$ cat src/rtl/usr_pkg.sv
// Shared encodings for the universal shift register and its command sequencer.
// Command op values match the USR sel values, so the sequencer can pass an op straight to sel.
package usr_pkg;

    localparam logic [1:0] USR_HOLD = 2'b00;
    localparam logic [1:0] USR_SHR  = 2'b01;
    localparam logic [1:0] USR_SHL  = 2'b10;
    localparam logic [1:0] USR_LOAD = 2'b11;

    localparam logic [1:0] OP_READ  = USR_HOLD;
    localparam logic [1:0] OP_SHR   = USR_SHR;
    localparam logic [1:0] OP_SHL   = USR_SHL;
    localparam logic [1:0] OP_LOAD  = USR_LOAD;

    typedef enum logic [1:0] {
        IDLE    = 2'b00,
        EXEC    = 2'b01,
        CAPTURE = 2'b10
    } state_t;

endpackage

$ cat src/rtl/usr_shift_controller.sv
// Command sequencer for the 4-bit USR: drives sel/parin for exactly the required
// number of cycles, then captures the USR contents into result and pulses done.
module usr_shift_controller
    import usr_pkg::*;
#(
    parameter int WIDTH = 4,
    parameter int CNT_W = 3
) (
    input  logic             clk,
    input  logic             clr,
    input  logic             cmd_valid,
    output logic             cmd_ready,
    input  logic [1:0]       cmd_op,
    input  logic [WIDTH-1:0] cmd_data,
    input  logic [CNT_W-1:0] cmd_count,
    output logic [1:0]       usr_sel,
    output logic [WIDTH-1:0] usr_parin,
    input  logic [WIDTH-1:0] usr_out,
    output logic             busy,
    output logic             done,
    output logic [WIDTH-1:0] result,
    output state_t           state
);

    logic [CNT_W-1:0] remaining;

    // Handshake: a command transfers on a rising edge where cmd_valid && cmd_ready;
    // cmd_op/cmd_data/cmd_count are sampled only on that edge. cmd_ready is high only
    // in IDLE with clr low, so nothing presented while busy has any effect.
    assign cmd_ready = (state == IDLE) && !clr;
    assign busy      = (state != IDLE);

    always_ff @(posedge clk or posedge clr) begin
        if (clr) begin
            state     <= IDLE;
            remaining <= '0;
            usr_sel   <= USR_HOLD;
            usr_parin <= '0;
            result    <= '0;
            done      <= 1'b0;
        end else begin
            done <= 1'b0;
            case (state)
                IDLE: begin
                    if (cmd_valid) begin
                        case (cmd_op)
                            OP_LOAD: begin
                                usr_parin <= cmd_data;
                                usr_sel   <= USR_LOAD;
                                remaining <= CNT_W'(1);
                                state     <= EXEC;
                            end
                            OP_SHR, OP_SHL: begin
                                if (cmd_count != '0) begin
                                    usr_sel   <= cmd_op;
                                    remaining <= cmd_count;
                                    state     <= EXEC;
                                end else begin
                                    state <= CAPTURE;
                                end
                            end
                            default: state <= CAPTURE;
                        endcase
                    end
                end
                EXEC: begin
                    // sel stays fixed until the last step edge; the USR then holds for capture.
                    remaining <= remaining - CNT_W'(1);
                    if (remaining == CNT_W'(1)) begin
                        usr_sel <= USR_HOLD;
                        state   <= CAPTURE;
                    end
                end
                CAPTURE: begin
                    result <= usr_out;
                    done   <= 1'b1;
                    state  <= IDLE;
                end
                default: begin
                    usr_sel <= USR_HOLD;
                    state   <= IDLE;
                end
            endcase
        end
    end

endmodule

$ cat config.mk
export PLATFORM = asap7
export DESIGN_NAME = usr_shift_controller
export DESIGN_NICKNAME = d
export VERILOG_FILES = /design/src/rtl/usr_pkg.sv /design/src/rtl/usr_shift_controller.sv
export SDC_FILE = /design/constraint.sdc
export NUM_CORES = 1
export LEC_CHECK = 0
export BUFFER_PORTS_ARGS = -buffer_cell BUFx3_ASAP7_75t_R
export CELL_PAD_IN_SITES_DETAIL_PLACEMENT = 0
export CELL_PAD_IN_SITES_GLOBAL_PLACEMENT = 1
export CORE_MARGIN = 1.2
export CORE_UTILIZATION = 43
export CORNER = BC
export DETAILED_ROUTE_END_ITERATION = 8
export PLACE_DENSITY = 0.84
export SYNTH_ARGS = -nofsm -noshare
export SYNTH_HDL_FRONTEND = slang
export SYNTH_SLANG_ARGS = --single-unit
export TNS_END_PERCENT = 20
$ cat constraint.sdc
# times in ps, capacitances in fF
create_clock -name clk -period 355 [get_ports clk]
set_clock_uncertainty 20 [all_clocks]
set_input_delay 0 -clock clk [delete_from_list [all_inputs] [get_ports clk]]
set_output_delay 0 -clock clk [all_outputs]
set_load 1 [all_outputs]
==> results of run 1 <==
## per-stage QoR
stage	instances	setup WS, ps	instance area, um2
global route	245	125.1	22.42
finish	245	129.5	22.42
global placement	181	163.6	17.66
detailed placement	181	160.8	17.66
CTS	245	134.3	22.42
floorplan	114	181.2	14.24
## repair_timing
item	in CTS	in global routing
hold buffers	60	0
endpoints found under the hold margin	31	0
setup buffers	0	0
## synth_stat cells (all sizes together)
cell type,count,area (um2)
INV,20,0.9185
DFFASRHQN,16,6.065
OA21,12,1.225
AO21,10,0.8894
NAND2,6,0.5832
NOR2,5,0.4957
AND2,4,0.3499
AND3,4,0.3499
AOI21,3,0.3499
BUF,3,0.3791
OR3,3,0.2624
AND4,2,0.2187
OAI22,2,0.2916
AO22,1,0.1458
AO32,1,0.1166
AOI22,1,0.1458
MAJ,1,0.1312
OA222,1,0.1750
OAI21,1,0.1166
TIEHI,1,0.04374
XNOR2,1,0.1604
XOR2,1,0.1750
## cell type report
class	count	area [um2]
clock buffer	4	0.3937
fill	161	7.611
inverter	20	0.9185
multi-input combinational	59	6.182
sequential	16	6.065
tap	40	1.166
tie	16	0.6998
timing repair buffer	90	6.998
## worst paths after layout
kind	startpoint	endpoint	slack, ps
setup reg to reg	state[0]$_DFFE_PP0P_	remaining[1]$_DFFE_PP0P_	130
setup / recovery	state[0]$_DFFE_PP0P_	remaining[1]$_DFFE_PP0P_	130
hold / removal	cmd_valid	state[0]$_DFFE_PP0P_	2
min in group asynchronous	clr	remaining[1]$_DFFE_PP0P_	3
max in group asynchronous	clr	usr_parin[0]$_DFFE_PP0P_	297
hold reg to reg	usr_sel[0]$_DFFE_PP0P_	usr_sel[0]$_DFFE_PP0P_	19
## where the power goes
group | internal, W | switching [W] | total [W]
Clock | 0.0000241 | 0.0000225 | 0.0000466
Combinational | 0.000172 | 0.000117 | 0.000289
Sequential | 0.000115 | 0.0000322 | 0.000147
## kinds of logic (layout without fill, tap and decap cells)
family / Yosys count / after routing / share of synthesized area (%)
AOI/OAI and AO/OA: 32 / 32 / 25.43
and+or+nand+nor: 24 / 24 / 16.63
buffers and inverters: 23 / 114 / 9.549
DFF: 16 / 16 / 44.64
xor gates and xnor gates: 2 / 2 / 2.468
adders and majority gates: 1 / 1 / 0.9657
other: 1 / 16 / 0.3219
## registers in the layout, indices dropped and copies added (netlist names)
name,flops
done,1
usr_sel,2
state,2
remaining,3
usr_parin,4
result,4
## layout by cell type (no fill, tap or decap), drive strengths merged, types with 4 or more instances in the layout
cell type,count
BUF,94
INV,20
DFFASRHQN,16
TIEHI,16
OA21,12
AO21,10
NAND2,6
NOR2,5
AND3,4
AND2,4
## critical path, stage by stage (launching register included)
cell and delay (ps):
DFFASRHQNx1 80, INVx2 29, AND2x2 23, AO32x1 19, BUFx2 13, AO22x2 14
BUFx2 12
## routing by layer
metal	vias up	part of all wire [%]	global-route usage, %
M6	0	0	0
M2	690	31	13.06
M5	0	5.9	3.048
M1	519	-	-
M3	88	53	15.70
M7	-	0	0
M4	25	10	2.604
==> metrics, run 1 <==
Boundary Pins=31; Yosys cell types=29; RSZ-0062 raised after global routing=no; Worst IR Drop VDD=approximately 12000 uV; fin. max-slew vios=0; M4 routed WL=~37 um; fin crit share=between 60% and 70%; Initial Util=45.24%; first-pass GRT wire length=just over 600 um; Worst Setup Start Kind=register; Hold Crit Class=primary input to register; Hold Crit Depth=5; WL/cell=1.453 um; count of final hold-check violations=0; ant diodes=0; global-route total usage across every layer=7.106%; port bufs=30; HPWL after detailed placement=215.9 um; CTS sink cnt=16; leakage power=roughly 12 nW; die area=approximately 64 um2; Tot Pwr=approximately 0.00048 W; WS Path Type=register to register; Post-Route Utilization=approximately 75%; crit-path max FO=14; Slew HR=71.64%; Slew @ Worst Pin=just over 90 ps; gpl congestion=0.5209; fmax=approximately 4.4 GHz; cts repair resizes=0; syn avg cell area=0.1373 um2; Setup-failing EPs final=0; largest net degree at the start of global routing=17; Final ANT Viol Nets=0; Ys Warns=1; endpoint type of the worst setup path=register; Reg clk slew, reported paths=around 21 ps; vias per cell=between 5 and 6; Netlist Area Pre-Place=~14 um2; Row Count=20; hold_ws=1.583 ps; synthesized flop and latch total=16; root buffer cell=BUFx2; core box area=between 30 and 40 um2; CTS tree=done; Syn Inst Count=just under 100; Final min period=~230 ps; vias in the first global route=1350; synthesis-to-finish area growth=65.02%; R2R depth=6; setup_tns=0 ps; Detailed Routing Iterations Pass 1=2; number of max-cap violations=0; worst path arrival time=between 200 and 250 ps; DR WL M3=187 um; final net count=between 200 and 250; H-Tree Depth=1; worst skew pair latency=roughly 33 ps; CTS buffer count=3; Seq/Total Area, Yosys=between 40 and 50%; Overflow after GRT=0; fraction of layout instances using a drive strength above 1=between 50% and 60%; M2 WL=roughly 110 um; PwrDens=between 20000 and 25000 nW/um2; DR iter-0 viols=8; Post-route DRC=0; via count=between 1000 and 1500; final WL=between 300 and 400 um; Die W=8.021 um; Die Ht=between 8 and 9 um; Critical Path RT=~360 ps; Clock Path Buffers=2; status=complete, no violations
Power figures use the tool's default switching activity.
==> run 2: changes to the inputs <==
--- a/config.mk
+++ b/config.mk
@@ -8,11 +8,12 @@
 export BUFFER_PORTS_ARGS = -buffer_cell BUFx3_ASAP7_75t_R
 export CELL_PAD_IN_SITES_DETAIL_PLACEMENT = 0
 export CELL_PAD_IN_SITES_GLOBAL_PLACEMENT = 1
+export CORE_ASPECT_RATIO = 2
 export CORE_MARGIN = 1.2
-export CORE_UTILIZATION = 43
+export CORE_UTILIZATION = 36
 export CORNER = BC
 export DETAILED_ROUTE_END_ITERATION = 8
-export PLACE_DENSITY = 0.84
+export PLACE_DENSITY = 0.75
 export SYNTH_ARGS = -nofsm -noshare
 export SYNTH_HDL_FRONTEND = slang
 export SYNTH_SLANG_ARGS = --single-unit
==> constraint.sdc (replaced) <==
# times in ps, capacitances in fF
create_clock -name clk -period 190 [get_ports clk]
set_clock_uncertainty 20 [all_clocks]
set_input_delay 0 -clock clk [delete_from_list [all_inputs] [get_ports clk]]
set_output_delay 0 -clock clk [all_outputs]
set_load 1 [all_outputs]
==> run 2 against run 1 <==
Effect of this change: combinational power is 100% higher; total power is 91% higher; setup slack worse by 120 ps; maximum frequency is 26% higher; critical endpoint is now remaining[0]$_DFFE_PP0P_.
==> metrics, run 2 (synthesis gave the netlist of run 1 again) <==
status=complete, no violations; fin cells=around 270; Detailed Routing Iterations Pass 1=2; hold_ws=~0.90 ps; largest net degree at the start of global routing=17; Worst IR Drop VDD=8613 uV; most frequent cells in the layout=BUFx2, BUFx3, INVx1; via count=around 1300; # fillers=roughly 220; leakage power=between 10 and 15 nW; slowest stage cell, crit path=DFFASRHQNx1; final WL=around 340 um; Row Count=31; fraction of layout instances using a drive strength above 1=59.33%; global-route total usage across every layer=6.268%; final worst slack=around 11 ps; Final min period=approximately 180 ps; CTS buffer count=3; Initial Util=approximately two fifths; WL/cell=~1.3 um; Tot Pwr=around 0.00092 W; Cell Chain, Critical Path=INVx3, OA21x2, AO21x1, BUFx2, AOI21x1, BUFx2; HP Start=cmd_valid; CP max stage delay=between 60 and 70 ps; core box area=35.71 um2; final net count=between 200 and 250; cell mode on critical path=BUFx2; endpoint type of the worst setup path=register; vias in the first global route=between 1000 and 1500; root buffer cell=BUFx2; CP top delay family=flip-flops; fin crit share=between 90% and 100%; commonest non-fill, non-tap cell in the layout=BUFx2; reg-to-reg slack, setup=11 ps; CP Buf/Inv Count=3; Hold Crit Depth=5; port bufs=30; Post-route DRC=0; worst path arrival time=180 ps; Overflow after GRT=0; HPWL after detailed placement=237.4 um; DP Cell Count=approximately 210; die area=about 75 um2; vias per cell=between 4 and 5; Boundary Pins=31; Setup-failing EPs final=0; H-Tree Depth=1; FF-to-FF Start=state[1]$_DFFE_PP0P_; RSZ-0062 raised after global routing=no; CTS tree=done; Die W=between 6 and 7 um; PwrDens=around 39000 nW/um2; Critical R2R Capture=remaining[0]$_DFFE_PP0P_; Worst Hold End=state[0]$_DFFE_PP0P_; number of max-cap violations=0; ant diodes=0; crit-path max FO=6; Clock Path Buffers=2; cts repair resizes=0; Slew @ Worst Pin=about 54 ps; DR iter-0 viols=9; Hold Crit Class=primary input to register; Worst Setup Start Kind=register; Reg clk slew, reported paths=~21 ps; synthesis-to-finish area growth=72.96%; fmax=5.575 GHz; setup_tns=0 ps; Critical Path RT=approximately 190 ps; gpl congestion=between 0.4 and 0.5; R2R depth=6; first-pass GRT wire length=just under 600 um; CTS sink cnt=16; Top Registers=result x4, usr_parin x4, remaining x3; fin. max-slew vios=0; count of final hold-check violations=0; Place WS=about 18 ps; WS Path Type=register to register; Slew HR=between 80% and 90%; Final ANT Viol Nets=0; Die Ht=between 10 and 15 um; worst skew pair latency=32 ps
run 2: changes by cell type in the layout (fill, tap and decap cells not counted), sizes merged:
| cell | delta |
|---|---|
| BUF | +4 |
run 2: worst min-delay path, stage by stage:
cell and delay (ps):
BUFx2 11, BUFx3 13, BUFx2 16, AND3x1 12
OA21x2 16
run 2: how the worst max path moves through the flow:
stage,slack [ps],start,endpoint,cells past startpoint
final,11,state[1]$_DFFE_PP0P_,remaining[0]$_DFFE_PP0P_,6
after global routing,6,state[1]$_DFFE_PP0P_,remaining[0]$_DFFE_PP0P_,6
after CTS,5,state[0]$_DFFE_PP0P_,remaining[0]$_DFFE_PP0P_,6
after detailed placement,18,state[0]$_DFFE_PP0P_,usr_sel[0]$_DFFE_PP0P_,5
after global placement,19,state[0]$_DFFE_PP0P_,usr_sel[1]$_DFFE_PP0P_,5
after floorplan,16,state[0]$_DFFE_PP0P_,usr_parin[0]$_DFFE_PP0P_,4
run 2: layout make-up:
class | instances | area (um2) | share of cell area (%)
repair buffers | 94 | 7.436 | 31.64
multi-input cells | 59 | 6.182 | 26.30
flip-flops and latches | 16 | 6.065 | 25.81
well taps | 62 | 1.808 | 7.692
inverters | 20 | 0.9185 | 3.908
tie cells | 16 | 0.6998 | 2.978
clock buffers | 4 | 0.3937 | 1.675
run 2: metal layers:
layer / GRT usage (%) / part of all wire (%) / vias up / wire, um
M1: - / - / 527 / -
M2: 10.32 / 29 / 668 / 100
M3: 14.91 / 57 / 64 / 194
M4: 1.528 / 6.5 / 25 / 22
M5: 3.091 / 6.8 / 0 / 23
M6: 0 / 0 / 0 / 0
M7: 0 / 0 / - / 0
run 2: what timing repair did:
action | in CTS | in global routing
setup buffers | 0 | 1
hold endpoints to repair | 31 | 0
hold buffers | 58 | 0
endpoints found under the setup margin | 0 | 1
run 2: metrics by stage:
step | util (%) | area (um2)
3_3_place_gp | 52.47 | 18.74
4_1_cts | 65.41 | 23.36
3_5_place_dp | 52.47 | 18.74
6_report | 65.82 | 23.50
5_1_grt | 65.82 | 23.50
2_1_floorplan | - | 14.24
run 2: power by group:
part | internal (W) | switching [W]
Combinational | 0.000343 | 0.000240
Sequential | 0.000215 | 0.0000376
Clock | 0.0000450 | 0.0000413
==> run 3: changes to the inputs <==
--- a/config.mk
+++ b/config.mk
@@ -12,6 +12,7 @@
 export CORE_MARGIN = 1.2
 export CORE_UTILIZATION = 36
 export CORNER = BC
+export CTS_BUF_LIST = BUFx8_ASAP7_75t_R BUFx16f_ASAP7_75t_R
 export DETAILED_ROUTE_END_ITERATION = 8
 export PLACE_DENSITY = 0.75
 export SYNTH_ARGS = -nofsm -noshare
==> run 3 against run 2 <==
Effect of this change: largest power group unchanged; largest cell class unchanged; total power grew 6.2%; final cell count is the same; clock power grew 60%; count of clock-buffer cells in the layout is the same; highest routed layer unchanged.
==> metrics, run 3 (synthesis gave the netlist of run 1 again) <==
ant diodes=0; CP top delay family=flip-flops; final WL=between 300 and 400 um; DP Cell Count=~210; RSZ-0062 raised after global routing=no; Post-Route Utilization=between 60 and 70%; most frequent cells in the layout=BUFx2, BUFx3, INVx1; vias per cell=about 4.8; number of max-cap violations=0; core box area=approximately 36 um2; HP Start=cmd_op[1]; Final min period=183.6 ps; Critical R2R Capture=usr_sel[0]$_DFFE_PP0P_; synthesis-to-finish area growth=75.21%; Slew HR=approximately 83%; DR iter-0 viols=17; Critical Path RT=about 190 ps; Worst IR Drop VDD=about 9400 uV; Slew @ Worst Pin=approximately 54 ps; fmax=between 5 and 6 GHz; FF-to-FF Start=state[1]$_DFFE_PP0P_; Tot Pwr=between 0.0009 and 0.001 W; Clock Path Buffers=2; worst skew pair latency=about 33 ps; WL/cell=1.240 um; Boundary Pins=31; port bufs=30; slowest stage cell, crit path=DFFASRHQNx1; R2R depth=5; Detailed Routing Iterations Pass 1=2; Reg clk slew, reported paths=roughly 11 ps; gpl congestion=0.4998; endpoint type of the worst setup path=register; Die W=about 6.7 um; HPWL after detailed placement=237.4 um; CTS sink cnt=16; die area=74.78 um2; Row Count=31; vias in the first global route=between 1000 and 1500; Die Ht=roughly 11 um; Setup-failing EPs final=0; fin cells=between 200 and 300; count of final hold-check violations=0; root buffer cell=BUFx8; global-route total usage across every layer=6.061%; via count=1296; H-Tree Depth=1; largest net degree at the start of global routing=17; Worst Hold End=usr_parin[0]$_DFFE_PP0P_; PwrDens=41100 nW/um2; Cell Chain, Critical Path=BUFx3, AND2x2, OA222x2, OAI22x1, BUFx2; cts repair resizes=0; setup_tns=0 ps; final net count=between 200 and 250; CTS buffer count=3; leakage power=12.35 nW; dpl cell area=18.74 um2; fin. max-slew vios=0; commonest non-fill, non-tap cell in the layout=BUFx2; status=complete, no violations; Initial Util=about two fifths; first-pass GRT wire length=about 580 um; fraction of layout instances using a drive strength above 1=approximately three fifths; Final ANT Viol Nets=0; final instance area=23.81 um2; Hold Crit Class=primary input to register; crit-path max FO=6; Overflow after GRT=0; fin crit share=96.63%; Hold Crit Depth=5; Post-route DRC=0; WS Path Type=register to register; CP max stage delay=approximately 60 ps; CP Buf/Inv Count=2; CTS tree=done; Worst Setup Start Kind=register; worst path arrival time=184 ps; Top Registers=result x4, usr_parin x4, remaining x3; reg-to-reg slack, setup=between 6 and 7 ps
[run 3: changes by cell type in the layout (fill, tap and decap cells not counted)]
cell and delta:
BUFx2 -3, BUFx8 +3
[run 3: layout make-up]
type	instances	area [um2]
Clock buffer	4	0.6998
Fill cell	215	11.90
Inverter	20	0.9185
Multi-Input combinational cell	59	6.182
Sequential cell	16	6.065
Tap cell	62	1.808
Tie cell	16	0.6998
Timing Repair Buffer	94	7.436
[run 3: power breakdown]
group	switching, W	total (W)	internal (W)	leakage, nW
clock network	0.0000429	0.000138	0.0000949	0.609
registers	0.0000375	0.000254	0.000216	1.88
logic	0.000241	0.000587	0.000346	9.86
[run 3: metrics by stage]
step / setup slack [ps] / hold slack [ps]
floorplan: 16.19 / -17.72
global placement: 19.33 / -4.456
detailed placement: 17.61 / -4.393
CTS: 3.123 / 2.991
global route: 2.261 / 4.019
finish: 6.401 / 2.953
[run 3: how the worst max path moves through the flow]
stage	start	end	slack, ps	cells after the start
after floorplan	state[0]$_DFFE_PP0P_	usr_parin[0]$_DFFE_PP0P_	16	4
after global placement	state[0]$_DFFE_PP0P_	usr_sel[1]$_DFFE_PP0P_	19	5
after detailed placement	state[0]$_DFFE_PP0P_	usr_sel[0]$_DFFE_PP0P_	18	5
after CTS	state[0]$_DFFE_PP0P_	usr_sel[0]$_DFFE_PP0P_	3	6
after global routing	state[1]$_DFFE_PP0P_	usr_sel[0]$_DFFE_PP0P_	2	5
final	state[1]$_DFFE_PP0P_	usr_sel[0]$_DFFE_PP0P_	6	5
[run 3: tightest hold or removal path: cells and delay by family]
family / cells / cell delay [ps]
AND/OR/NAND/NOR: 1 / 10
AO/OA/AOI/OAI: 1 / 18
buffers and inverters: 3 / 39
[run 3: timing repair]
item                       in CTS  in global routing
hold buffers                   58                  0
setup buffers                   0                  1
setup endpoints to repair       0                  1
hold endpoints to repair       31                  0
[run 3: per-layer routing]
layer  vias to the layer above  GRT usage [%]  wire (um)
M1                         527              -          -
M2                         674          9.995        101
M3                          71          14.37        190
M4                          24          1.586         22
M5                           0          2.925         22
M6                           0              0          0
M7                           -              0          0
